This run uses the ASAP7 PDK with modified .lib files. The gates' delay, capacitance and power values were changed, so the results differ from those of the original ASAP7. The other PDK files (.lef, .gds, wire RC) are unchanged.

==> config.mk <==
export PLATFORM = asap7
export DESIGN_NAME = adder_rr_arbiter
export DESIGN_NICKNAME = d
export VERILOG_FILES = /design/src/rtl/adder_arb_pkg.sv /design/src/rtl/adder_rr_arbiter_rr_pick.sv /design/src/rtl/adder_rr_arbiter.sv
export SDC_FILE = /design/constraint.sdc
export NUM_CORES = 1
export LEC_CHECK = 0
export BC_NLDM_LIB_FILES = /design/modified/asap7sc7p5t_AO_RVT_FF_nldm_211120.lib /design/modified/asap7sc7p5t_INVBUF_RVT_FF_nldm_220122.lib /design/modified/asap7sc7p5t_OA_RVT_FF_nldm_211120.lib /design/modified/asap7sc7p5t_SIMPLE_RVT_FF_nldm_211120.lib /design/modified/asap7sc7p5t_SEQ_RVT_FF_nldm_220123.lib
export BUFFER_PORTS_ARGS = -buffer_cell BUFx2_ASAP7_75t_R
export CAP_MARGIN = 10
export CORE_UTILIZATION = 56
export CORNER = BC
export DETAILED_ROUTE_END_ITERATION = 16
export PLACE_DENSITY = 0.88
export SLEW_MARGIN = 10
export SYNTH_ARGS = -nofsm -noshare
export SYNTH_HDL_FRONTEND = slang
export SYNTH_SLANG_ARGS = --single-unit
==> constraint.sdc <==
# times in ps, capacitances in fF
create_clock -name clk -period 557 [get_ports clk]
set_input_delay 55.7 -clock clk [delete_from_list [all_inputs] [get_ports clk]]
set_output_delay 55.7 -clock clk [all_outputs]
set_load 5 [all_outputs]
==> src/rtl/adder_arb_pkg.sv <==
// Package: adder_arb_pkg
// Purpose : Shared types and helpers for the round-robin adder arbiter.
//   out_state_e : state of the one-entry result stage (empty / holding a result)
//   id_width(n) : width of a requester index, never less than one bit
//   rr_next(i,n): round-robin successor of index i among n requesters (wraps to 0)
package adder_arb_pkg;

    typedef enum logic {
        ST_EMPTY = 1'b0,
        ST_FULL  = 1'b1
    } out_state_e;

    function automatic int id_width(input int n);
        return (n <= 32'sd2) ? 32'sd1 : $clog2(n);
    endfunction

    function automatic int rr_next(input int idx, input int n);
        return (idx >= n - 32'sd1) ? 32'sd0 : idx + 32'sd1;
    endfunction

endpackage

==> src/rtl/adder_rr_arbiter_rr_pick.sv <==
// Module : rr_pick
// Purpose: Combinational round-robin picker. Scans the valid vector starting at
//          rr_ptr and wrapping, and reports the first requester found.
// Ports  :
//   valid  in  NUM_REQ  request vector
//   rr_ptr in  IDW      index that has highest priority this cycle
//   grant  out NUM_REQ  one-hot of the picked index (all zero when nothing valid)
//   idx    out IDW      binary index of the picked requester
//   any    out 1        at least one requester is valid
module rr_pick #(
    parameter int NUM_REQ = 4,
    parameter int IDW     = 2
) (
    input  logic [NUM_REQ-1:0] valid,
    input  logic [IDW-1:0]     rr_ptr,
    output logic [NUM_REQ-1:0] grant,
    output logic [IDW-1:0]     idx,
    output logic               any
);

    logic [2*NUM_REQ-1:0] dbl_s;
    logic [NUM_REQ-1:0]   rot_s;
    logic [IDW:0]         off_s;
    logic [IDW:0]         sum_s;

    // Rotating a doubled copy puts rr_ptr at bit 0, so a plain lowest-bit
    // search becomes the round-robin scan.
    assign dbl_s = {valid, valid};
    assign rot_s = NUM_REQ'(dbl_s >> rr_ptr);
    assign any   = |valid;

    // Lowest set bit of the rotated vector, mapped back to an absolute index.
    always_comb begin
        off_s = {(IDW+1){1'b0}};
        for (int k = NUM_REQ - 1; k >= 0; k--) begin
            off_s = rot_s[k] ? (IDW+1)'(k) : off_s;
        end
        sum_s = {1'b0, rr_ptr} + off_s;
        if (sum_s >= (IDW+1)'(NUM_REQ)) begin
            idx = IDW'(sum_s - (IDW+1)'(NUM_REQ));
        end else begin
            idx = IDW'(sum_s);
        end
        if (any) begin
            grant = NUM_REQ'(1'b1) << idx;
        end else begin
            grant = {NUM_REQ{1'b0}};
        end
    end

endmodule

==> src/rtl/adder_rr_arbiter.sv <==
// Module : adder_rr_arbiter
// Purpose: One 8-bit adder shared by NUM_REQ requesters through a round-robin
//          arbiter, with a one-entry registered result stage tagged with the
//          index of the requester that produced it.
// Ports  :
//   clk, rst             clock; synchronous active-high reset
//   req_valid/req_ready  per-requester handshake (req_ready is one-hot grant)
//   req_a, req_b         packed operands, slice i = [i*WIDTH +: WIDTH]
//   res_valid/res_ready  result handshake
//   res_sum, res_carry   (a+b) mod 2^WIDTH and its carry-out
//   res_id               index of the requester that produced the result
//   stall_cnt            (only with ADDER_ARB_STATS_EN) saturating count of
//                        cycles with some request pending but no grant
// Build option: define ADDER_ARB_STATS_EN to add the stall_cnt port and counter.
module adder_rr_arbiter
    import adder_arb_pkg::*;
#(
    parameter  int NUM_REQ = 4,
    parameter  int WIDTH   = 8,
    localparam int IDW     = id_width(NUM_REQ)
) (
    input  logic                     clk,
    input  logic                     rst,
    input  logic [NUM_REQ-1:0]       req_valid,
    input  logic [NUM_REQ*WIDTH-1:0] req_a,
    input  logic [NUM_REQ*WIDTH-1:0] req_b,
    output logic [NUM_REQ-1:0]       req_ready,
    output logic                     res_valid,
    input  logic                     res_ready,
    output logic [WIDTH-1:0]         res_sum,
    output logic                     res_carry,
    output logic [IDW-1:0]           res_id
`ifdef ADDER_ARB_STATS_EN
    ,
    output logic [15:0]              stall_cnt
`endif
);

    out_state_e         state_r;
    logic [IDW-1:0]     rr_ptr_r;
    logic [WIDTH-1:0]   sum_r;
    logic               carry_r;
    logic [IDW-1:0]     id_r;

    logic [NUM_REQ-1:0] pick_grant_s;
    logic [IDW-1:0]     pick_idx_s;
    logic               pick_any_s;
    logic               can_accept_s;
    logic               grant_fire_s;
    logic [WIDTH-1:0]   a_sel_s;
    logic [WIDTH-1:0]   b_sel_s;
    logic [WIDTH:0]     add_s;

    rr_pick #(
        .NUM_REQ (NUM_REQ),
        .IDW     (IDW)
    ) u_pick (
        .valid   (req_valid),
        .rr_ptr  (rr_ptr_r),
        .grant   (pick_grant_s),
        .idx     (pick_idx_s),
        .any     (pick_any_s)
    );

    // A full stage can take a new result in the same edge it is drained, which
    // is why res_ready feeds req_ready combinationally.
    assign can_accept_s = ~rst & ((state_r == ST_EMPTY) | res_ready);
    assign grant_fire_s = can_accept_s & pick_any_s;
    assign req_ready    = grant_fire_s ? pick_grant_s : {NUM_REQ{1'b0}};

    assign res_valid = (state_r == ST_FULL);
    assign res_sum   = sum_r;
    assign res_carry = carry_r;
    assign res_id    = id_r;

    // Operand mux for the picked requester, then the shared adder.
    always_comb begin
        a_sel_s = {WIDTH{1'b0}};
        b_sel_s = {WIDTH{1'b0}};
        for (int i = 0; i < NUM_REQ; i++) begin
            a_sel_s = (pick_idx_s == IDW'(i)) ? req_a[i*WIDTH +: WIDTH] : a_sel_s;
            b_sel_s = (pick_idx_s == IDW'(i)) ? req_b[i*WIDTH +: WIDTH] : b_sel_s;
        end
        add_s = {1'b0, a_sel_s} + {1'b0, b_sel_s};
    end

    // Result-stage FSM, result register and round-robin pointer.
    always_ff @(posedge clk) begin
        if (rst) begin
            state_r  <= ST_EMPTY;
            rr_ptr_r <= {IDW{1'b0}};
            sum_r    <= {WIDTH{1'b0}};
            carry_r  <= 1'b0;
            id_r     <= {IDW{1'b0}};
        end else begin
            case (state_r)
                ST_EMPTY: state_r <= grant_fire_s ? ST_FULL : ST_EMPTY;
                ST_FULL:  state_r <= (grant_fire_s || !res_ready) ? ST_FULL : ST_EMPTY;
                default:  state_r <= ST_EMPTY;
            endcase
            if (grant_fire_s) begin
                {carry_r, sum_r} <= add_s;
                id_r             <= pick_idx_s;
                rr_ptr_r         <= IDW'(rr_next(int'(pick_idx_s), NUM_REQ));
            end
        end
    end

`ifdef ADDER_ARB_STATS_EN
    logic [15:0] stall_cnt_r;

    // Saturating count of cycles where a request waits without being granted.
    always_ff @(posedge clk) begin
        if (rst) begin
            stall_cnt_r <= 16'h0000;
        end else if ((|req_valid) && !grant_fire_s && (stall_cnt_r != 16'hFFFF)) begin
            stall_cnt_r <= stall_cnt_r + 16'h0001;
        end
    end

    assign stall_cnt = stall_cnt_r;
`endif

endmodule

==> asap7_excerpts/config.mk <==
# Some lines of asap7/config.mk
# The design's config.mk overrides what is set with ?=.
export DONT_USE_CELLS          = *x1p*_ASAP7* *xp*_ASAP7*
export DONT_USE_CELLS          += SDF* ICG*
export IO_PLACER_H             ?= M4
export IO_PLACER_V             ?= M5
export PLACE_DENSITY ?= 0.60
export MIN_ROUTING_LAYER       ?= M2
export MIN_CLK_ROUTING_LAYER   ?= M4
export MAX_ROUTING_LAYER       ?= M7
==> asap7_excerpts/tech.lef <==
# Some lines of asap7/lef/asap7_tech_1x_201209.lef
LAYER M2
  TYPE ROUTING ;
  DIRECTION HORIZONTAL ;
  WIDTH 0.018 ;
  PITCH 0.045 0.036 ;
END M2
LAYER M3
  TYPE ROUTING ;
  DIRECTION VERTICAL ;
  PITCH 0.036 ;
  WIDTH 0.018 ;
END M3
LAYER M4
  TYPE ROUTING ;
  DIRECTION HORIZONTAL ;
  PITCH 0.048 ;
  WIDTH 0.024 ;
END M4
LAYER M5
  TYPE ROUTING ;
  DIRECTION VERTICAL ;
  PITCH 0.048 ;
  WIDTH 0.024 ;
END M5
LAYER M6
  TYPE ROUTING ;
  DIRECTION HORIZONTAL ;
  PITCH 0.064 ;
  WIDTH 0.032 ;
END M6
LAYER M7
  TYPE ROUTING ;
  DIRECTION VERTICAL ;
  PITCH 0.064 ;
  WIDTH 0.032 ;
  TYPE ROUTING ;
  DIRECTION VERTICAL ;
END M7
# Some lines of asap7/lef/asap7sc7p5t_28_R_1x_220121a.lef
SITE asap7sc7p5t
  CLASS CORE ;
  SIZE 0.054 BY 0.270 ;
END asap7sc7p5t
==> asap7_excerpts/setRC.tcl <==
# Some lines of asap7/setRC.tcl
# Resistance in kohm and capacitance in fF, per um of wire. Final timing uses extracted values instead.
set_layer_rc -layer M2 -resistance 4.62311E-02 -capacitance 1.84542E-01
set_layer_rc -layer M3 -resistance 3.63251E-02 -capacitance 1.53955E-01
set_layer_rc -layer M4 -resistance 2.03083E-02 -capacitance 1.89434E-01
set_layer_rc -layer M5 -resistance 1.93005E-02 -capacitance 1.71593E-01
set_layer_rc -layer M6 -resistance 1.18619E-02 -capacitance 1.76146E-01
set_layer_rc -layer M7 -resistance 1.25311E-02 -capacitance 1.47030E-01
set_wire_rc -signal -resistance 3.23151E-02 -capacitance 1.73323E-01
set_wire_rc -clock -resistance 5.13971E-02 -capacitance 1.44549E-01
==> asap7_excerpts/modified/cells.lib <==
/* modified .lib (not the original values) */
/* An excerpt, not the whole library; the values are the modified ones that the flow read. Cells:
   for some kinds of gate, the type with the most instances after synthesis of the first run. Some
   cells of the worst setup path after layout of the first run are included. Some of that path's
   arcs have their delay table, with only the index points near the path's slews and loads. Where
   several tables fit an arc's edges, the slowest sets its delay; tables that set no delay on this
   path are left out. Further tables are examples, with their first few index points only. Units and
   nominal conditions, the same in each file, are given once. Other cells, attributes and tables are
   omitted. */
/* /design/modified/asap7sc7p5t_AO_RVT_FF_nldm_211120.lib (modified) */
library (asap7sc7p5t_AO_RVT_FF_nldm_211120) {
  delay_model : table_lookup;
  capacitive_load_unit (1,ff);
  leakage_power_unit : "1pW";
  time_unit : "1ps";
  voltage_unit : "1V";
  input_threshold_pct_fall : 50;
  input_threshold_pct_rise : 50;
  nom_voltage : 0.77;
  output_threshold_pct_fall : 50;
  output_threshold_pct_rise : 50;
  slew_lower_threshold_pct_fall : 10;
  slew_lower_threshold_pct_rise : 10;
  slew_upper_threshold_pct_fall : 90;
  slew_upper_threshold_pct_rise : 90;
  lu_table_template (delay_template_7x7_x1) {
    variable_1 : input_net_transition;
    variable_2 : total_output_net_capacitance;
  }
  cell (AO21x1_ASAP7_75t_R) {
    area : 0.08748;
    leakage_power () {
      value : 155.829;
    }
    pin (Y) {
      direction : output;
      function : "(A1 * A2) + (B)";
      max_capacitance : 46.08;
      timing () {
        related_pin : "A1";
        timing_sense : positive_unate;
        timing_type : combinational;
        cell_rise (delay_template_7x7_x1) {
          index_1 ("10, 20, 40");
          index_2 ("1.44, 2.88, 5.76");
          values ( \
            "11.9007, 15.0275, 20.9381", \
            "13.0498, 16.2098, 22.151", \
            "14.6195, 17.818, 23.8209" \
          );
        }
      }
    }
    pin (A1) {
      direction : input;
      capacitance : 0.78121;
    }
    pin (A2) {
      direction : input;
      capacitance : 0.799058;
    }
    pin (B) {
      direction : input;
      capacitance : 0.799423;
    }
  }
}
/* /design/modified/asap7sc7p5t_INVBUF_RVT_FF_nldm_220122.lib (modified) */
library (asap7sc7p5t_INVBUF_RVT_FF_nldm_211120) {
  lu_table_template (delay_template_7x7_x1) {
    variable_1 : input_net_transition;
    variable_2 : total_output_net_capacitance;
  }
  cell (BUFx2_ASAP7_75t_R) {
    area : 0.0729;
    leakage_power () {
      value : 100.895;
    }
    pin (Y) {
      direction : output;
      function : "A";
      max_capacitance : 92.16;
      timing () {
        related_pin : "A";
        timing_sense : positive_unate;
        timing_type : combinational;
        cell_rise (delay_template_7x7_x1) {
          index_1 ("5, 10, 20");
          index_2 ("1.44, 2.88");
          values ( \
            "12.3197, 14.54", \
            "13.8, 16.0146", \
            "16.4234, 18.6242" \
          );
        }
      }
    }
    pin (A) {
      direction : input;
      capacitance : 0.750155;
    }
  }
  cell (INVx1_ASAP7_75t_R) {
    area : 0.04374;
    leakage_power () {
      value : 51.2074;
    }
    pin (Y) {
      direction : output;
      function : "!A";
      max_capacitance : 46.08;
    }
    pin (A) {
      direction : input;
      capacitance : 0.656367;
    }
  }
  cell (INVx3_ASAP7_75t_R) {
    area : 0.0729;
    pin (Y) {
      direction : output;
      function : "!A";
      max_capacitance : 92.16;
      timing () {
        related_pin : "A";
        timing_sense : negative_unate;
        timing_type : combinational;
        cell_fall (delay_template_7x7_x1) {
          index_1 ("80, 160");
          index_2 ("5.76, 11.52");
          values ( \
            "14.2374, 21.1105", \
            "17.835, 27.1059" \
          );
        }
      }
    }
    pin (A) {
      direction : input;
      capacitance : 1.88107;
    }
  }
}
/* /design/modified/asap7sc7p5t_OA_RVT_FF_nldm_211120.lib (modified) */
library (asap7sc7p5t_OA_RVT_FF_nldm_211120) {
  lu_table_template (delay_template_7x7_x1) {
    variable_1 : input_net_transition;
    variable_2 : total_output_net_capacitance;
  }
  cell (OA31x2_ASAP7_75t_R) {
    area : 0.2187;
    pin (Y) {
      direction : output;
      function : "(A1 * B1) + (A2 * B1) + (A3 * B1)";
      max_capacitance : 92.16;
      timing () {
        related_pin : "B1";
        timing_sense : positive_unate;
        timing_type : combinational;
        when : "(A1 * !A2 * !A3)";
        cell_rise (delay_template_7x7_x1) {
          index_1 ("5, 10");
          index_2 ("1.44, 2.88, 5.76");
          values ( \
            "18.6324, 21.0966, 25.2007", \
            "19.5262, 21.9757, 26.083" \
          );
        }
      }
    }
    pin (A1) {
      direction : input;
      capacitance : 1.23084;
    }
    pin (A2) {
      direction : input;
      capacitance : 1.23627;
    }
    pin (A3) {
      direction : input;
      capacitance : 1.45995;
    }
    pin (B1) {
      direction : input;
      capacitance : 0.700767;
    }
  }
  cell (OAI21x1_ASAP7_75t_R) {
    area : 0.11664;
    leakage_power () {
      value : 147.435;
    }
    pin (Y) {
      direction : output;
      function : "(!A1 * !A2) + (!B)";
      max_capacitance : 46.08;
    }
    pin (A1) {
      direction : input;
      capacitance : 1.5614;
    }
    pin (A2) {
      direction : input;
      capacitance : 1.35944;
    }
    pin (B) {
      direction : input;
      capacitance : 1.7374;
    }
  }
}
/* /design/modified/asap7sc7p5t_SIMPLE_RVT_FF_nldm_211120.lib (modified) */
library (asap7sc7p5t_SIMPLE_RVT_FF_nldm_250407) {
  lu_table_template (delay_template_7x7) {
    variable_1 : input_net_transition;
    variable_2 : total_output_net_capacitance;
  }
  power_lut_template (power_template_7x7) {
    variable_1 : input_transition_time;
    variable_2 : total_output_net_capacitance;
  }
  cell (AND2x2_ASAP7_75t_R) {
    area : 0.08748;
    cell_leakage_power : 148.965;
    leakage_power () {
      value : 148.965;
    }
    pin (Y) {
      direction : output;
      function : "(A * B)";
      max_capacitance : 92.16;
      internal_power () {
        related_pin : "B";
        rise_power (power_template_7x7) {
          index_1 ("5, 10, 20");
          index_2 ("1.44, 2.88, 5.76");
          values ( \
            "0.375358, 0.387893, 0.399957", \
            "0.369682, 0.380639, 0.393924", \
            "0.362539, 0.369316, 0.383547" \
          );
        }
      }
    }
    pin (A) {
      direction : input;
      capacitance : 0.554216;
    }
    pin (B) {
      direction : input;
      capacitance : 0.565471;
    }
  }
  cell (AND4x2_ASAP7_75t_R) {
    area : 0.11664;
    pin (Y) {
      direction : output;
      function : "(A * B * C * D)";
      max_capacitance : 92.16;
      timing () {
        related_pin : "A";
        timing_sense : positive_unate;
        timing_type : combinational;
        cell_fall (delay_template_7x7) {
          index_1 ("10, 20, 40");
          index_2 ("1.44, 2.88, 5.76");
          values ( \
            "13.2367, 15.2633, 18.7999", \
            "16.1033, 18.1568, 21.7068", \
            "20.0452, 22.2204, 25.88" \
          );
        }
      }
    }
    pin (A) {
      direction : input;
      capacitance : 0.643711;
    }
    pin (B) {
      direction : input;
      capacitance : 0.601369;
    }
    pin (C) {
      direction : input;
      capacitance : 0.59914;
    }
    pin (D) {
      direction : input;
      capacitance : 0.616516;
    }
  }
  cell (MAJx2_ASAP7_75t_R) {
    area : 0.13122;
    cell_leakage_power : 211.813;
    leakage_power () {
      value : 211.813;
    }
    pin (Y) {
      direction : output;
      function : "(A * B) + (A * C) + (B * C)";
      max_capacitance : 92.16;
      timing () {
        related_pin : "A";
        timing_sense : positive_unate;
        timing_type : combinational;
        when : "(B * !C)";
        cell_fall (delay_template_7x7) {
          index_1 ("20, 40, 80");
          index_2 ("1.44, 2.88");
          values ( \
            "19.548, 21.6702", \
            "23.8741, 26.0686", \
            "29.9172, 32.1946" \
          );
        }
      }
    }
    pin (A) {
      direction : input;
      capacitance : 0.699694;
    }
    pin (B) {
      direction : input;
      capacitance : 1.32574;
    }
    pin (C) {
      direction : input;
      capacitance : 1.14168;
    }
  }
  cell (NAND2x1_ASAP7_75t_R) {
    area : 0.08748;
    cell_leakage_power : 116.836;
    leakage_power () {
      value : 116.836;
    }
    pin (Y) {
      direction : output;
      function : "(!A) + (!B)";
      max_capacitance : 46.08;
      timing () {
        related_pin : "A";
        timing_sense : negative_unate;
        timing_type : combinational;
        cell_rise (delay_template_7x7) {
          index_1 ("5, 10");
          index_2 ("0.72, 1.44, 2.88");
          values ( \
            "7.21209, 9.0742, 12.6938", \
            "8.7364, 10.6096, 14.2539" \
          );
        }
      }
      internal_power () {
        related_pin : "B";
        rise_power (power_template_7x7) {
          index_1 ("5, 10, 20");
          index_2 ("0.72, 1.44, 2.88");
          values ( \
            "0.225323, 0.246351, 0.265591", \
            "0.205508, 0.223752, 0.244972", \
            "0.198503, 0.209417, 0.224059" \
          );
        }
      }
    }
    pin (A) {
      direction : input;
      capacitance : 1.06819;
    }
    pin (B) {
      direction : input;
      capacitance : 1.06974;
    }
  }
  cell (NOR2x1_ASAP7_75t_R) {
    area : 0.08748;
    cell_leakage_power : 95.4156;
    leakage_power () {
      value : 95.4156;
    }
    pin (Y) {
      direction : output;
      function : "(!A * !B)";
      max_capacitance : 46.08;
      timing () {
        related_pin : "A";
        timing_sense : negative_unate;
        timing_type : combinational;
        cell_rise (delay_template_7x7) {
          index_1 ("5, 10, 20");
          index_2 ("0.72, 1.44");
          values ( \
            "4.66781, 5.96741", \
            "5.50625, 6.84733", \
            "6.58643, 8.18536" \
          );
        }
      }
    }
    pin (A) {
      direction : input;
      capacitance : 1.23107;
    }
    pin (B) {
      direction : input;
      capacitance : 1.24773;
    }
  }
  cell (OR2x2_ASAP7_75t_R) {
    area : 0.08748;
    pin (Y) {
      direction : output;
      function : "(A) + (B)";
      max_capacitance : 92.16;
      timing () {
        related_pin : "B";
        timing_sense : positive_unate;
        timing_type : combinational;
        cell_rise (delay_template_7x7) {
          index_1 ("10, 20, 40, 80, 160");
          index_2 ("1.44, 2.88");
          values ( \
            "10.831, 12.5198", \
            "12.8299, 14.5168", \
            "15.6119, 17.3443", \
            "19.2745, 21.0889", \
            "23.9604, 25.9711" \
          );
        }
      }
    }
    pin (A) {
      direction : input;
      capacitance : 0.67746;
    }
    pin (B) {
      direction : input;
      capacitance : 0.67501;
    }
  }
  cell (OR3x1_ASAP7_75t_R) {
    area : 0.08748;
    cell_leakage_power : 108.482;
    leakage_power () {
      value : 108.482;
    }
    pin (Y) {
      direction : output;
      function : "(A) + (B) + (C)";
      max_capacitance : 46.08;
    }
    pin (A) {
      direction : input;
      capacitance : 0.77136;
    }
    pin (B) {
      direction : input;
      capacitance : 0.723561;
    }
    pin (C) {
      direction : input;
      capacitance : 0.762596;
    }
  }
  cell (XNOR2x2_ASAP7_75t_R) {
    area : 0.16038;
    cell_leakage_power : 321.079;
    leakage_power () {
      value : 321.079;
    }
    pin (Y) {
      direction : output;
      function : "(A * B) + (!A * !B)";
      max_capacitance : 92.16;
      timing () {
        related_pin : "A";
        timing_sense : non_unate;
        timing_type : combinational;
        cell_rise (delay_template_7x7) {
          index_1 ("5, 10");
          index_2 ("1.44, 2.88");
          values ( \
            "13.0632, 14.4917", \
            "13.7911, 15.223" \
          );
        }
      }
    }
    pin (A) {
      direction : input;
      capacitance : 1.27704;
    }
    pin (B) {
      direction : input;
      capacitance : 1.19692;
    }
  }
}
/* /design/modified/asap7sc7p5t_SEQ_RVT_FF_nldm_220123.lib (modified) */
library (asap7sc7p5t_SEQ_RVT_FF_nldm_220123) {
  lu_table_template (delay_template_7x7) {
    variable_1 : input_net_transition;
    variable_2 : total_output_net_capacitance;
  }
  power_lut_template (passive_power_template_7x1) {
    variable_1 : input_transition_time;
  }
  cell (DFFHQNx1_ASAP7_75t_R) {
    area : 0.2916;
    leakage_power () {
      value : 162.754;
    }
    pin (QN) {
      direction : output;
      function : "IQN";
      max_capacitance : 46.08;
      timing () {
        related_pin : "CLK";
        timing_sense : non_unate;
        timing_type : rising_edge;
        cell_rise (delay_template_7x7) {
          index_1 ("10, 20");
          index_2 ("11.52, 23.04");
          values ( \
            "44.2756, 63.7283", \
            "45.9173, 65.376" \
          );
        }
      }
    }
    pin (CLK) {
      direction : input;
      capacitance : 0.595091;
      internal_power () {
        when : "(!D * !QN)";
        fall_power (passive_power_template_7x1) {
          index_1 ("5, 10");
          values ( \
            "0.386867, 0.383744" \
          );
        }
      }
    }
    pin (D) {
      direction : input;
      capacitance : 0.708339;
    }
    ff (IQN,IQNN) {
      clocked_on : "CLK";
      next_state : "!D";
    }
  }
}
The following results are with the modified .lib, not the original.
# [Word level (Yosys, flattened, before mapping)]
# Index checks and enable logic that the tools add are counted.
# Widths: inputs -> output; s select.
[totals] ff_bits=14 input_bits=71 word_cells=44
[op_classes] addsub=4 magnitude_cmp=2 eq_ne=3 n_shift=2 muxes=19 n_bitwise=5 n_reduce_logical=4
[ops] operator="$mux 8" n=8
[ops] operator="$add 8x8->9" n=1
[ops] operator="$mux 3" n=3
[ops] operator="$mux 4" n=2
[ops] operator="$shr 8x2->4" n=1
[ops] operator="$mux 2" n=3
[ops] operator="$eq 2x2->1 const B" n=2
[ops] operator="$reduce_or 4->1" n=1
[ops] operator="$shl 1x2->4 const A" n=1
[ops] operator="$add 2x3->3" n=1
[ops] operator="$ge 3x3->1 const B" n=1
[ops] operator="$add 2x1->2 const B" n=1
[ops] operator="$and 1x1->1" n=2
[ops] operator="$eq 2x1->1 const B" n=1
[ops] operator="$ge 2x2->1 const B" n=1
[ops] operator="$logic_not 2->1" n=1
[ops] operator="$mux 1" n=2
[ops] operator="$not 1->1" n=2
[ops] operator="$pmux 1 s2" n=1
[ops] operator="$sub 2x1->2 const B" n=1
[ops] operator="$logic_not 1->1" n=1
[ops] operator="$logic_or 1x1->1" n=1
[ops] operator="$or 1x1->1" n=1

# [Depth between registers and ports, before layout]
# Gate-level depths: netlist of the first run.
[logic_depth] ltp_word=14 depth_mapped=15

# [By module]
# A second synthesis of the first run with hierarchy kept.
[unflattened] hier_cells=260 area_unflattened_um2=28.489
[by_module_without_submodules] mod="adder_rr_arbiter" n_inst=1 cells_per_inst=226 area_per_inst_um2=25.063 seq_area_each_um2=4.082
[by_module_without_submodules] mod="rr_pick" n_inst=1 cells_per_inst=34 area_per_inst_um2=3.426 seq_area_each_um2=0.000

# [Worst setup path before layout of the first run]
# OpenSTA, ideal clock, no wires.
[synth_timing] kind="input to register" from="input req_valid[2]" to="register carry_r (netlist: res_carry)" arrival_ps=294.5 t_required_ps=547.3 setup_slack_ps=252.8 cell_stages=15 path_cell_list="BUFx4f -> INVx1 -> AND4x1 -> OR3x1 -> BUFx3 -> BUFx2 -> AND2x2 -> OR2x2 -> FAx1 -> MAJx2 -> AO222x2 -> NAND2x1 -> AO21x1 -> OA21x2 -> AO32x1"
[synth_via] elab_chain_len=14
[synth_rtl] item="from (decl)" line="adder_rr_arbiter.sv:24" text="input logic [NUM_REQ-1:0] req_valid,"
[synth_rtl] item="$shr 8x2->4" line="adder_rr_arbiter_rr_pick.sv:29" text="assign rot_s = NUM_REQ'(dbl_s >> rr_ptr);"
[synth_rtl] item="$mux 2" line="adder_rr_arbiter_rr_pick.sv:36" text="off_s = rot_s[k] ? (IDW+1)'(k) : off_s;"
[synth_rtl] item="$mux 3 (3 in series)" line="adder_rr_arbiter_rr_pick.sv:36"
[synth_rtl] item="$add 2x3->3" line="adder_rr_arbiter_rr_pick.sv:38" text="sum_s = {1'b0, rr_ptr} + off_s;"
[synth_rtl] item="$ge 3x3->1 / $sub 2x1->2 (equally long branches)" line="adder_rr_arbiter_rr_pick.sv:39, adder_rr_arbiter_rr_pick.sv:40"
[synth_rtl] item="$mux 2" line="adder_rr_arbiter_rr_pick.sv:39" text="if (sum_s >= (IDW+1)'(NUM_REQ)) begin"
[synth_rtl] item="$logic_not 2->1" line="adder_rr_arbiter.sv:81, adder_rr_arbiter.sv:82"
[synth_rtl] item="$mux 8, on equally long branches (4 in series)" line="adder_rr_arbiter.sv:81, adder_rr_arbiter.sv:82"
[synth_rtl] item="$add 8x8->9" line="adder_rr_arbiter.sv:84" text="add_s = {1'b0, a_sel_s} + {1'b0, b_sel_s};"
[synth_rtl] item="to (signal assigned)" line="adder_rr_arbiter.sv:102" text="{carry_r, sum_r} <= add_s;"
[synth_rtl] item="to (decl)" line="adder_rr_arbiter.sv:42" text="logic carry_r;"
# Several ways; a longest one is shown, not always the timed one.
# A chain may end at the register's enable or synchronous reset.

# [Worst setup path after layout of the first run]
[layout_timing] from="register rr_ptr_r[1]" to="register carry_r (netlist: res_carry)"
[layout_via] elab_chain_len=14
[layout_rtl] item="from (decl)" line="adder_rr_arbiter.sv:40" text="logic [IDW-1:0] rr_ptr_r;"
[layout_rtl] item="from (signal assigned)" line="adder_rr_arbiter.sv:91" text="rr_ptr_r <= {IDW{1'b0}};"
[layout_rtl] item="from (signal assigned)" line="adder_rr_arbiter.sv:104" text="rr_ptr_r <= IDW'(rr_next(int'(pick_idx_s), NUM_REQ));"
[layout_rtl] item="$shr 8x2->4" line="adder_rr_arbiter_rr_pick.sv:29"
[layout_rtl] item="$mux 2" line="adder_rr_arbiter_rr_pick.sv:36"
[layout_rtl] item="$mux 3 (3 in series)" line="adder_rr_arbiter_rr_pick.sv:36"
[layout_rtl] item="$add 2x3->3 (*)" line="adder_rr_arbiter_rr_pick.sv:38"
[layout_rtl] item="$ge 3x3->1 / $sub 2x1->2 (equally long branches)" line="adder_rr_arbiter_rr_pick.sv:39, adder_rr_arbiter_rr_pick.sv:40"
[layout_rtl] item="$mux 2 (*)" line="adder_rr_arbiter_rr_pick.sv:39"
[layout_rtl] item="$logic_not 2->1" line="adder_rr_arbiter.sv:81, adder_rr_arbiter.sv:82"
[layout_rtl] item="$mux 8, on equally long branches (4 in series)" line="adder_rr_arbiter.sv:81, adder_rr_arbiter.sv:82"
[layout_rtl] item="$add 8x8->9 (*)" line="adder_rr_arbiter.sv:84"
# Every way passes the cells marked *; elsewhere a longest branch is shown, timed or not.

# [Cells and area after synthesis of the first run, for the excerpt's cell types]
[synth_cell_usage] lib_cell="AND2x2" n=25 area_um2=2.187
[synth_cell_usage] lib_cell="INVx1" n=23 area_um2=1.006
[synth_cell_usage] lib_cell="NAND2x1" n=18 area_um2=1.575
[synth_cell_usage] lib_cell="AO21x1" n=17 area_um2=1.487
[synth_cell_usage] lib_cell="OR3x1" n=15 area_um2=1.312
[synth_cell_usage] lib_cell="DFFHQNx1" n=14 area_um2=4.082
[synth_cell_usage] lib_cell="OAI21x1" n=13 area_um2=1.516
[synth_cell_usage] lib_cell="NOR2x1" n=10 area_um2=0.875
[synth_cell_usage] lib_cell="XNOR2x2" n=8 area_um2=1.283
[synth_cell_usage] lib_cell="OR2x2" n=7 area_um2=0.612
[synth_cell_usage] lib_cell="BUFx2" n=7 area_um2=0.510
[synth_cell_usage] lib_cell="OA31x2" n=3 area_um2=0.656
[synth_cell_usage] lib_cell="MAJx2" n=3 area_um2=0.394
[synth_cell_usage] lib_cell="AND4x2" n=1 area_um2=0.117
[synth_cell_usage] lib_cell="INVx3" n=1 area_um2=0.073
[synth_cell_usage] lib_cell="types not in the excerpt (24)" n=99 area_um2=12.860
[synth_cell_usage] lib_cell="total" n=264 area_um2=30.545

# [Slew, load and delay along the final worst setup path of the first run]
# Extracted parasitics: loads include the wires, and delays are computed at the effective capacitance, not at the whole load.
[layout_launch] kind="register to register" launch_clock_arrival_ps=30.7
[layout_path_arcs] lib_cell="DFFHQNx1" pins="CLK to QN" edges="rise to rise" input_wire_delay_ps=0.0 input_slew_ps=17.8 fanout=19 output_load_fF=19.33 cell_delay_ps=57.2 out_arrival_ps=88.0
[layout_path_arcs] lib_cell="INVx3" pins="A to Y" edges="rise to fall" input_wire_delay_ps=1.9 input_slew_ps=81.4 fanout=11 output_load_fF=9.17 cell_delay_ps=17.5 out_arrival_ps=107.4
[layout_path_arcs] lib_cell="AND4x2" pins="A to Y" edges="fall to fall" input_wire_delay_ps=1.2 input_slew_ps=27.1 fanout=2 output_load_fF=2.74 cell_delay_ps=19.2 out_arrival_ps=127.8
[layout_path_arcs] lib_cell="AOI211x1" pins="C to Y" edges="fall to rise" input_wire_delay_ps=0.3 input_slew_ps=10.4 fanout=16 output_load_fF=21.95 cell_delay_ps=67.5 out_arrival_ps=195.6
[layout_path_arcs] lib_cell="OR2x2" pins="B to Y" edges="rise to rise" input_wire_delay_ps=2.7 input_slew_ps=156.5 fanout=1 output_load_fF=0.75 cell_delay_ps=22.8 out_arrival_ps=221.1
[layout_path_arcs] lib_cell="OA31x2" pins="B1 to Y" edges="rise to rise" input_wire_delay_ps=0.1 input_slew_ps=7.3 fanout=3 output_load_fF=2.37 cell_delay_ps=20.6 out_arrival_ps=241.7
[layout_path_arcs] lib_cell="OR2x2" pins="B to Y" edges="rise to rise" input_wire_delay_ps=0.1 input_slew_ps=11.3 fanout=1 output_load_fF=2.40 cell_delay_ps=12.2 out_arrival_ps=254.0
[layout_path_arcs] lib_cell="FAx1" pins="B to CON" edges="rise to fall" input_wire_delay_ps=0.1 input_slew_ps=7.8 fanout=2 output_load_fF=2.18 cell_delay_ps=15.9 out_arrival_ps=270.1
[layout_path_arcs] lib_cell="MAJx2" pins="A to Y" edges="fall to fall" input_wire_delay_ps=0.1 input_slew_ps=26.6 fanout=2 output_load_fF=1.98 cell_delay_ps=21.7 out_arrival_ps=291.9
[layout_path_arcs] lib_cell="AO222x2" pins="B2 to Y" edges="fall to fall" input_wire_delay_ps=0.1 input_slew_ps=9.2 fanout=1 output_load_fF=1.05 cell_delay_ps=23.5 out_arrival_ps=315.5
[layout_path_arcs] lib_cell="NAND2x1" pins="A to Y" edges="fall to rise" input_wire_delay_ps=0.0 input_slew_ps=7.8 fanout=2 output_load_fF=2.16 cell_delay_ps=11.7 out_arrival_ps=327.2
[layout_path_arcs] lib_cell="AO21x1" pins="A1 to Y" edges="rise to rise" input_wire_delay_ps=0.1 input_slew_ps=16.7 fanout=2 output_load_fF=1.81 cell_delay_ps=13.4 out_arrival_ps=340.8
[layout_path_arcs] lib_cell="OA21x2" pins="A2 to Y" edges="rise to rise" input_wire_delay_ps=0.1 input_slew_ps=11.0 fanout=1 output_load_fF=0.65 cell_delay_ps=13.6 out_arrival_ps=354.5
[layout_path_arcs] lib_cell="AO32x1" pins="B2 to Y" edges="rise to rise" input_wire_delay_ps=0.1 input_slew_ps=6.3 fanout=1 output_load_fF=0.91 cell_delay_ps=13.5 out_arrival_ps=368.2
[layout_path_end] arrival_ps=368.2 t_required_ps=582.3 setup_slack_ps=214.1

The following results are with the modified .lib, not the original.
==> results.py, run 1 <==
metrics = {
    "status": {
        "status": "completed",
    },
    "global_routing": {
        "grt.m3_usage_pct": 20.3,
        "grt_overflow": 0,
        "grt_pass1_vias": 2650,
        "grt_pass1_wl_mm": 1.12,
        "track_usage_pct": 9.60,
        "grt_max_degree": 20,
        "use_m2_pct": 19.4,
        "grt.busiest_layer": "M3",
        "globalRoutem4Util_pct": 3.03,
    },
    "critical_path": {
        "cp_slowest_cell": "AOI211x1",
        "reg2reg_slack_ps": 214,
        "timing.rr.start": "rr_ptr_r[1]",
        "slowest_delay_ps": 67,
        "critPathKind": "reg2reg",
        "end_kind": "register",
        "worst_ep_required_time_ps": 582,
        "crit_top_cell": "OR2x2",
        "crit_arrival_ps": 368,
        "worstPathMaxFanout": 19,
        "ff2ff_path_depth": 13,
        "worstPathCellList": "INVx3 -> AND4x2 -> AOI211x1 -> OR2x2 -> OA31x2 -> OR2x2 -> FAx1 -> MAJx2 -> AO222x2 -> NAND2x1 -> AO21x1 -> OA21x2 -> AO32x1",
        "start_kind": "register",
        "reg2reg_to": "res_carry",
    },
    "sta": {
        "setup_viol": 0,
        "maxSlewHeadroom_pct": 47.7,
        "layout_setup_ws_ps": 214,
        "finalHoldViolCount": 0,
        "holdWs_ps": 29.9,
        "worst_pin_slew_ps": 167,
        "drv_slew": 0,
        "fin_crit_ps": 343,
        "period_share_pct": 61.6,
        "fmax_mhz": 2920,
        "fin_skew_ps": 2.00,
        "finalSetupTns_ps": 0,
        "rsz0062_at_grt": "no",
    },
    "power": {
        "peakVddDrop_uv": 1360,
        "clkPwrFrac_pct": 7.7,
        "p_seq_share_pct": 15.7,
        "power.share.switching_pct": 56.9,
        "p_per_area_mw_per_mm2": 6620,
        "p_leak_nw": 34.5,
        "share_comb_of_total_power_pct": 76.6,
        "internal-power_uw": 105,
        "p_sw_uw": 139,
    },
    "cts": {
        "path_clk_slew_ps": 18,
        "htreeDepth": 1,
        "post_cts_resized": 0,
        "ctsHoldBuffers": 0,
        "clock-root-buffer": "BUFx2",
        "cts_tree": "built",
        "cts_buffers": 3,
        "clockBufferDepth": 2,
        "cts_setup_buffers": 0,
        "clock_latency_ps": 31,
        "clock_sinks": 14,
    },
    "route": {
        "via_per_inst": 7.13,
        "routed_wl_microns": 701,
        "routedWlPerCell_microns": 1.80,
        "drt_iter0_drc": 62,
        "first_pass_iters": 4,
        "vias": 2780,
        "ant_nets": 0,
        "drc_errors": 0,
    },
    "min_path": {
        "hp-class": "reg2reg",
        "hp-start": "res_sum[6]",
        "min_path_cells": 2,
        "min_to": "res_sum[6]",
    },
    "finish": {
        "diodes": 0,
        "fill_cells": 294,
        "areaGrowthSynthToFinish_pct": 21.0,
        "nets": 410,
        "drive_gt1_share_pct": 49.7,
        "layout.cells.non_filler": 390,
    },
    "floorplan": {
        "boundaryPins": 87,
        "die_w_microns": 9.39,
        "die_area_sq_um": 88.1,
        "core_area_sq_um": 53.5,
        "die_h_microns": 9.39,
        "rows": 27,
        "start_util_pct": 57.1,
    },
    "synth": {
        "seq_area_frac_synth_pct": 13.4,
        "syn-num-nets": 336,
        "avgSynthCellArea_sq_um": 0.116,
        "synth_seq_cells": 14,
        "ys.flop_type": "DFFHQNx1",
        "synthCells": 264,
        "synth_area_sq_um": 30.5,
        "synth_cell_types": 39,
        "synthArstFlopShare_pct": 0,
        "yosysWarnings": 1,
    },
    "place": {
        "dp_hpwl_microns": 586,
        "dp_cells": 387,
        "pre_cts_slack_ps": 186,
        "io_buffers": 86,
        "gp_congestion": 0.540,
    },
    "job": {
        "drv_cap": 0,
    },
}
routing by layer:
| layer | share of wire, % | wire (microns) |
|---|---|---|
| M6 | 0 | 0 |
| M2 | 33 | 234 |
| M3 | 48 | 338 |
| M5 | 6.3 | 44 |
| M7 | 0 | 0 |
| M4 | 12 | 83 |
cell families after synthesis:
family	count (synthesis)	share of synthesized area, %
fa+ha+maj	4	1.96
simple gates	92	27.0
xor+xnor	11	5.78
buf+inv	41	8.93
flops	14	13.4
compound gates	102	43.0
flip-flops by register name (all words and copies together) (netlist names):
signal     count
res_carry      1
res_id         2
res_sum        8
res_valid      1
rr_ptr_r       2
metrics by stage:
stage | power, mW | instance area, sq um | util (%)
final | 0.245 | 37.0 | 69.0
after global routing | 0.253 | 37.0 | 69.0
after CTS | 0.245 | 37.0 | 69.0
after detailed placement | 0.226 | 36.7 | 68.6
after global placement | 0.224 | 36.7 | 68.6
after floorplan | 0.197 | 30.5 | -
worst max path at each step:
stage,from,end,slack (ps),cells after the start
final,rr_ptr_r[1],res_carry,214,13
after global routing,rr_ptr_r[1],res_carry,205,13
after CTS,rr_ptr_r[1],res_carry,216,13
after detailed placement,req_valid[1],res_carry,186,14
after global placement,req_valid[1],res_carry,193,14
after floorplan,req_valid[2],res_carry,253,15
layout make-up:
cell class	instances	area (sq um)	area share [%]
multi-input combinational	209	23.7	64.2
tap	54	1.57	4.26
timing repair buffer	86	6.27	17.0
inverter	24	1.08	2.92
clock buffer	3	0.219	0.592
sequential	14	4.08	11.0
power groups by stage:
stage	sequential, mW	clock (mW)	combinational [mW]
6_report	0.0383	0.0189	0.187
5_1_grt	0.0389	0.0202	0.194
4_1_cts	0.0383	0.0191	0.188
3_5_place_dp	0.0390	0	0.187
3_3_place_gp	0.0389	0	0.185
2_1_floorplan	0.0355	0	0.161
layout by cell type (no fill, tap or decap), types with 2 or more instances in the layout:
master,synthesis,layout
OR3x1,15,15
XOR2x2,3,3
DFFHQNx1,14,14
AO32x1,7,7
XNOR2x2,8,8
NOR2x1,10,10
OA211x2,6,6
AOI21x1,10,10
AO31x2,3,3
AO221x1,5,5
OR4x1,2,2
BUFx2,7,89
AO211x2,3,3
OA21x2,10,10
AND2x2,25,25
AO22x1,14,14
AND3x1,11,11
OA31x2,3,3
AO21x1,17,17
NAND2x1,18,18
INVx1,23,23
OR2x2,7,7
AOI211x1,2,2
AO222x2,2,2
AOI22x1,3,3
MAJx2,3,3
OAI21x1,13,13
AOI221x1,2,2
cells in the mapped netlist, types with 2 or more instances:
library cell	n	area, sq um
AO22x1	14	1.84
XNOR2x2	8	1.28
AOI211x1	2	0.350
OR4x1	2	0.204
AO21x1	17	1.49
AND3x1	11	0.962
INVx1	23	1.01
AOI22x1	3	0.437
OAI21x1	13	1.52
BUFx2	7	0.510
OR2x2	7	0.612
AOI21x1	10	1.17
DFFHQNx1	14	4.08
AO211x2	3	0.700
OR3x1	15	1.31
AO222x2	2	0.350
AND2x2	25	2.19
XOR2x2	3	0.481
NAND2x1	18	1.57
AO31x2	3	0.700
AO221x1	5	0.729
MAJx2	3	0.394
AO32x1	7	0.816
NOR2x1	10	0.875
BUFx3	5	0.437
AOI221x1	2	0.408
OA31x2	3	0.656
BUFx6f	4	0.583
OA21x2	10	1.02
OA211x2	6	0.700
critical path, delay by kind of cell, from the launching register on:
family          cells  cell delay [ps]
buf+inv             1               18
flops               1               57
compound gates      6              152
fa+ha+maj           2               38
simple gates        4               66
Note: power is estimated with default switching activity, not from simulation.
==> inputs of run 2 (changes only) <==
--- a/config.mk
+++ b/config.mk
@@ -5,13 +5,14 @@
 export SDC_FILE = /design/constraint.sdc
 export NUM_CORES = 1
 export LEC_CHECK = 0
+export ABC_AREA = 1
 export BC_NLDM_LIB_FILES = /design/modified/asap7sc7p5t_AO_RVT_FF_nldm_211120.lib /design/modified/asap7sc7p5t_INVBUF_RVT_FF_nldm_220122.lib /design/modified/asap7sc7p5t_OA_RVT_FF_nldm_211120.lib /design/modified/asap7sc7p5t_SIMPLE_RVT_FF_nldm_211120.lib /design/modified/asap7sc7p5t_SEQ_RVT_FF_nldm_220123.lib
 export BUFFER_PORTS_ARGS = -buffer_cell BUFx2_ASAP7_75t_R
 export CAP_MARGIN = 10
-export CORE_UTILIZATION = 56
+export CORE_UTILIZATION = 49
 export CORNER = BC
 export DETAILED_ROUTE_END_ITERATION = 16
-export PLACE_DENSITY = 0.88
+export PLACE_DENSITY = 0.8
 export SLEW_MARGIN = 10
 export SYNTH_ARGS = -nofsm -noshare
 export SYNTH_HDL_FRONTEND = slang
==> constraint.sdc (replaced) <==
# times in ps, capacitances in fF
create_clock -name clk -period 285 [get_ports clk]
set_input_delay 28.5 -clock clk [delete_from_list [all_inputs] [get_ports clk]]
set_output_delay 28.5 -clock clk [all_outputs]
set_load 5 [all_outputs]
The following results are with the modified .lib, not the original.
==> run 2 against run 1 <==
  * Flip-flop and latch count did not move
  * Global-route usage is 2.0 points lower
  * Clock-buffer cell count grew 1
  * Register-to-register slack got worse by 210 ps
  * Non-clock buffer count rose by 18
  * Sequential share of layout area fell by 2.1 points
  * Fmax up 24%
==> results.py, run 2 <==
metrics = {
    "critical_path": {
        "reg2reg_slack_ps": 8,
        "critPathTopFamily": "simple AND/OR/NAND/NOR gates",
        "end_kind": "register",
        "worstPathMaxFanout": 7,
        "slowest_delay_ps": 35,
        "ff2ff_path_depth": 20,
        "reg2reg_to": "res_sum[7]",
        "start_kind": "register",
        "worstPathCellList": "BUFx6f -> NOR2x2 -> NOR2x1 -> NOR2x1 -> NOR2x1 -> NOR2x1 -> NOR2x1 -> XOR2x2 -> XOR2x2 -> NOR2x2 -> BUFx4 -> AOI21x1 -> INVx1 -> NOR2x2 -> XOR2x2 -> NAND2x1 -> OAI21x1 -> NOR2x1 -> XOR2x1 -> AOI21x1",
        "crit_buf_inv": 3,
        "crit_top_cell": "NOR2x1",
        "worst_ep_required_time_ps": 311,
        "cp_slowest_cell": "DFFHQNx2",
        "crit_arrival_ps": 303,
        "critPathKind": "reg2reg",
        "timing.rr.start": "rr_ptr_r[0]",
    },
    "cts": {
        "path_clk_slew_ps": 21,
        "clock_sinks": 14,
        "cts_buffers": 3,
        "clockBufferDepth": 2,
        "clock-root-buffer": "BUFx2",
        "htreeDepth": 1,
        "clock_latency_ps": 32,
        "cts_tree": "built",
    },
    "synth": {
        "synth_common_cells": "NOR2x1, INVx1, NAND2x1",
        "yosysMostFrequentCell": "NOR2x1",
        "synth_area_sq_um": 36.3,
        "synthCells": 336,
        "synth_top_area_cell": "NOR2x1",
        "seq_area_frac_synth_pct": 11.2,
        "synth.top_cell.area_share_pct": 17.6,
        "avgSynthCellArea_sq_um": 0.108,
        "ys.flop_type": "DFFHQNx1",
        "synth_area_leaders": "NOR2x1, NOR3x1, DFFHQNx1, AOI21x1, NAND2x1",
        "synth_seq_cells": 14,
        "yosysWarnings": 1,
        "synth_cell_types": 30,
        "synthArstFlopShare_pct": 0,
        "syn-num-nets": 408,
    },
    "route": {
        "vias": 2780,
        "routed_wl_microns": 711,
        "m4_wirelength_microns": 85,
        "wl_m3_microns": 307,
        "drt_iter0_drc": 20,
        "drc_errors": 0,
        "ant_nets": 0,
        "first_pass_iters": 2,
        "wl_m2_microns": 289,
        "routedWlPerCell_microns": 1.44,
        "via_per_inst": 5.63,
    },
    "floorplan": {
        "die_w_microns": 10.6,
        "boundaryPins": 87,
        "die_h_microns": 10.6,
        "start_util_pct": 50.9,
        "core_area_sq_um": 71.4,
        "die_area_sq_um": 113,
        "rows": 31,
    },
    "place": {
        "gp_congestion": 0.549,
        "io_buffers": 86,
        "dp_hpwl_microns": 623,
        "dp_cells": 485,
        "dpl_cell_area_sq_um": 44.4,
    },
    "sta": {
        "drv_slew": 0,
        "setup_viol": 0,
        "worst_pin_slew_ps": 66.0,
        "rsz0062_at_grt": "no",
        "fmax_mhz": 3600,
        "maxSlewHeadroom_pct": 79.4,
        "fin_crit_ps": 277,
        "finalHoldViolCount": 0,
        "fin_skew_ps": 2.86,
        "period_share_pct": 97.4,
    },
    "global_routing": {
        "grt_pass1_wl_mm": 1.16,
        "grt_max_degree": 17,
        "grt_overflow": 0,
        "grt_pass1_vias": 2858,
        "track_usage_pct": 7.65,
    },
    "min_path": {
        "hp-class": "in2reg",
        "min_to": "rr_ptr_r[0]",
        "min_path_cells": 2,
        "hp-start": "rst",
    },
    "finish": {
        "fin_util_pct": 63.8,
        "layout_commonest_cell": "BUFx2",
        "areaGrowthSynthToFinish_pct": 25.5,
        "drive_gt1_share_pct": 36.3,
        "layout_common_cells": "BUFx2, NOR2x1, INVx1, NAND2x1, NOR3x1",
        "largest_reg_flops": 8,
        "layout.cells.non_filler": 494,
        "nets": 505,
        "fin_area_sq_um": 45.6,
        "diodes": 0,
    },
    "job": {
        "drv_cap": 0,
    },
    "status": {
        "status": "completed",
    },
}
-- run 2: changes by cell type after synthesis, moves of 19 or more --
| cell | delta |
|---|---|
| AOI21x1 | +20 |
| NAND2x1 | +19 |
| NOR3x1 | +32 |
| NOR2x1 | +63 |
| INVx1 | +39 |
| AND2x2 | -19 |
-- run 2: worst max path at each step --
| stage | end | from | depth (start not counted) |
|---|---|---|---|
| floorplan | res_sum[4] | rr_ptr_r[0] | 17 |
| global placement | res_sum[4] | req_valid[1] | 17 |
| detailed placement | res_sum[4] | req_valid[1] | 17 |
| CTS | res_carry | rr_ptr_r[0] | 18 |
| global route | res_sum[7] | rr_ptr_r[0] | 20 |
| finish | res_sum[7] | rr_ptr_r[0] | 20 |
-- run 2: kinds of logic (layout without fill, tap and decap cells) --
kind of cell	after synthesis	in the layout	share of synthesized area, %
simple gates	165	165	48.6
buf+inv	76	172	12.2
compound gates	60	60	18.4
xor+xnor	20	20	9.03
flops	14	14	11.2
fa+ha+maj	1	1	0.562
-- run 2: layer usage --
metal	up-vias	part of all wire, %	GRT usage (%)
M2	1377	41	17.3
M5	0	4.2	2.15
M6	0	0	0
M7	-	0	0
M4	38	12	3.56
M3	147	43	14.4
M1	1218	-	-
-- run 2: layout make-up --
type	count	area, sq um
multi-input combinational	246	28.0
fill	395	25.9
timing repair buffer	104	8.37
sequential	14	4.10
inverter	64	2.86
tap	62	1.81
clock buffer	4	0.394
-- run 2: timing repair --
item / CTS / global route
hold endpoints to repair: 0 / 0
setup endpoints to repair: 0 / 5
hold buffers: 0 / 0
resized for setup: 0 / 7
setup buffers: 0 / 3
-- run 2: metrics by stage --
step	setup WS, ps	hold slack, ps	TNS [ps]
after floorplan	14.4	23.5	0
after global placement	4.97	24.2	0
after detailed placement	-0.326	24.5	-0.326
after CTS	5.33	13.3	0
after global routing	0.513	13.8	0
final	7.50	14.2	0
Power of run 2 is not shown: default switching activity piles up to over one toggle a cycle in this logic, so the estimate is an artifact.
==> inputs of run 3 (changes only) <==
--- a/config.mk
+++ b/config.mk
@@ -9,11 +9,13 @@
 export BC_NLDM_LIB_FILES = /design/modified/asap7sc7p5t_AO_RVT_FF_nldm_211120.lib /design/modified/asap7sc7p5t_INVBUF_RVT_FF_nldm_220122.lib /design/modified/asap7sc7p5t_OA_RVT_FF_nldm_211120.lib /design/modified/asap7sc7p5t_SIMPLE_RVT_FF_nldm_211120.lib /design/modified/asap7sc7p5t_SEQ_RVT_FF_nldm_220123.lib
 export BUFFER_PORTS_ARGS = -buffer_cell BUFx2_ASAP7_75t_R
 export CAP_MARGIN = 10
-export CORE_UTILIZATION = 49
+export CORE_UTILIZATION = 48
 export CORNER = BC
 export DETAILED_ROUTE_END_ITERATION = 16
-export PLACE_DENSITY = 0.8
+export PLACE_DENSITY = 0.79
 export SLEW_MARGIN = 10
 export SYNTH_ARGS = -nofsm -noshare
 export SYNTH_HDL_FRONTEND = slang
+export SYNTH_HIERARCHICAL = 1
+export SYNTH_MINIMUM_KEEP_SIZE = 0
 export SYNTH_SLANG_ARGS = --single-unit
The following results are with the modified .lib, not the original.
==> run 3 against run 2 <==
  * Area after synthesis is 3.9% lower
  * Highest routed layer unchanged
  * Cell count is 0.40% higher
  * Synthesized cell count is 3.0% lower
  * Critical path type unchanged
  * Critical endpoint is now res_sum[2]
==> results.py, run 3 <==
metrics = {
    "cts": {
        "cts_buffers": 3,
        "cts_tree": "built",
        "clock_sinks": 14,
        "path_clk_slew_ps": 20,
        "clockBufferDepth": 2,
        "clock-root-buffer": "BUFx2",
        "htreeDepth": 1,
        "clock_latency_ps": 32,
    },
    "job": {
        "drv_cap": 0,
    },
    "critical_path": {
        "crit_top_cell": "NOR2x1",
        "critPathKind": "reg2reg",
        "start_kind": "register",
        "slowest_delay_ps": 29,
        "cp_slowest_cell": "DFFHQNx1",
        "reg2reg_slack_ps": 8,
        "reg2reg_to": "res_sum[2]",
        "worstPathMaxFanout": 12,
        "timing.rr.start": "rr_ptr_r[0]",
        "crit_path_start": "rr_ptr_r[0]",
        "end_kind": "register",
        "worstPathCellList": "INVx3 -> INVx8 -> NOR2x2 -> NOR2x1 -> NOR2x1 -> NOR2x1 -> NAND2x1 -> NOR2x1 -> XOR2x1 -> XOR2x2 -> NAND2x2 -> BUFx6f -> NOR2x1 -> NOR2x1 -> NAND2x2 -> FAx1 -> BUFx3 -> XNOR2x2 -> AO22x1",
        "critPathTopFamily": "simple AND/OR/NAND/NOR gates",
        "crit_arrival_ps": 310,
        "crit_buf_inv": 4,
        "ff2ff_path_depth": 19,
        "worst_ep_required_time_ps": 318,
    },
    "min_path": {
        "min_path_cells": 3,
        "min_to": "res_valid",
        "hp-start": "res_ready",
        "hp-class": "in2reg",
    },
    "sta": {
        "maxSlewHeadroom_pct": 84.8,
        "layout_setup_ws_ps": 8.24,
        "finalHoldViolCount": 0,
        "finalSetupTns_ps": 0,
        "drv_slew": 0,
        "worst_pin_slew_ps": 48.7,
        "period_share_pct": 97.1,
        "fin_crit_ps": 277,
        "fmax_mhz": 3610,
        "setup_viol": 0,
        "rsz0062_at_grt": "yes",
        "fin_skew_ps": 2.28,
    },
    "synth": {
        "yosysWarnings": 33,
        "avgSynthCellArea_sq_um": 0.107,
        "yosysMostFrequentCell": "NOR2x1",
        "synth_cell_types": 29,
        "seq_area_frac_synth_pct": 11.7,
        "synth_area_leaders": "NOR2x1, DFFHQNx1, NOR3x1, AOI21x1, INVx1",
        "synth_area_sq_um": 34.9,
        "synthCells": 326,
        "syn-num-nets": 398,
        "synth_seq_cells": 14,
        "synth_top_area_cell": "NOR2x1",
        "synthArstFlopShare_pct": 0,
        "synth.top_cell.area_share_pct": 21.1,
        "synth_common_cells": "NOR2x1, INVx1, AOI21x1",
        "ys.flop_type": "DFFHQNx1",
    },
    "status": {
        "status": "completed",
    },
    "floorplan": {
        "die_h_microns": 10.5,
        "rows": 31,
        "core_area_sq_um": 71.0,
        "die_w_microns": 10.5,
        "boundaryPins": 87,
        "start_util_pct": 49.2,
        "die_area_sq_um": 111,
    },
    "place": {
        "io_buffers": 86,
        "gp_congestion": 0.604,
        "pre_cts_slack_ps": 0.144,
        "dp_hpwl_microns": 617,
        "dp_cells": 476,
    },
    "route": {
        "routed_wl_microns": 701,
        "wl_m3_microns": 307,
        "via_per_inst": 5.64,
        "m4_wirelength_microns": 100,
        "wl_m2_microns": 272,
        "drt_iter0_drc": 12,
        "routedWlPerCell_microns": 1.41,
        "vias": 2799,
        "first_pass_iters": 2,
        "ant_nets": 0,
        "drc_errors": 0,
    },
    "global_routing": {
        "grt_pass1_vias": 2742,
        "track_usage_pct": 7.80,
        "grt_max_degree": 14,
        "grt_overflow": 0,
        "grt_pass1_wl_mm": 1.15,
    },
    "finish": {
        "drive_gt1_share_pct": 40.6,
        "fill_cells": 390,
        "areaGrowthSynthToFinish_pct": 30.4,
        "diodes": 0,
        "largest_reg_flops": 8,
        "layout_commonest_cell": "BUFx2",
        "layout_common_cells": "BUFx2, NOR2x1, INVx1, AOI21x1",
        "layout.cells.non_filler": 496,
        "nets": 507,
    },
}
## run 3: changes by cell type after synthesis, moves of 3 or more
| cell | change |
|---|---|
| AO21x1 | -7 |
| BUFx6f | +5 |
| BUFx3 | -3 |
| AO22x1 | +5 |
| NAND2x1 | -14 |
| AND2x2 | +3 |
| XNOR2x2 | +3 |
| NOR3x1 | -9 |
| NOR2x1 | +11 |
## run 3: layout make-up
| type | instances | area, sq um | area share [%] |
|---|---|---|---|
| Inverter | 67 | 3.13 | 6.89 |
| Timing Repair Buffer | 116 | 9.49 | 20.9 |
| Sequential cell | 14 | 4.08 | 8.97 |
| Tap cell | 62 | 1.81 | 3.97 |
| Clock buffer | 4 | 0.394 | 0.865 |
| Multi-Input combinational cell | 233 | 26.6 | 58.4 |
## run 3: per-layer routing
metal | global-route usage [%] | up-vias | part of all wire [%]
M1 | - | 1209 | -
M2 | 16.8 | 1401 | 39
M3 | 14.6 | 163 | 44
M4 | 5.03 | 26 | 14
M5 | 1.68 | 0 | 2.9
M6 | 0 | 0 | 0
M7 | 0 | - | 0
## run 3: kinds of logic after synthesis
logic type	count (synthesis)	synth area share [%]
and+or+nand+nor	152	44.7
DFF	14	11.7
AOI/OAI and AO/OA	59	19.9
adders and majority gates	1	0.585
xor gates and xnor gates	21	9.77
buffers and inverters	79	13.3
## run 3: through the flow
step / utilization, % / hold WS (ps) / area, sq um
3_3_place_gp: 60.7 / 25.3 / 43.1
3_5_place_dp: 60.7 / 25.2 / 43.1
5_1_grt: 64.1 / 17.8 / 45.5
4_1_cts: 61.2 / 17.5 / 43.5
6_report: 64.1 / 17.9 / 45.5
2_1_floorplan: - / 24.2 / 35.2
## run 3: how the worst max path moves through the flow
stage                             to  slack (ps)  cells past startpoint
after CTS                 res_sum[6]           2                     20
after detailed placement  res_sum[6]         0.1                     20
after floorplan           res_sum[4]          -4                     22
after global placement    res_sum[4]           3                     19
final                     res_sum[2]           8                     19
after global routing      res_sum[2]          -2                     20
## run 3: worst min-delay path: stages
cell and delay (ps):
BUFx2 10, NOR2x1 5, OA21x2 14
## run 3: what timing repair did
action | 4_1_cts | 5_1_grt
hold buffers | 0 | 0
setup buffers | 0 | 15
hold endpoints to repair | 0 | 0
setup endpoints to repair | 0 | 7
resized for setup | 0 | 10
Power of run 3 is left out for the same reason.
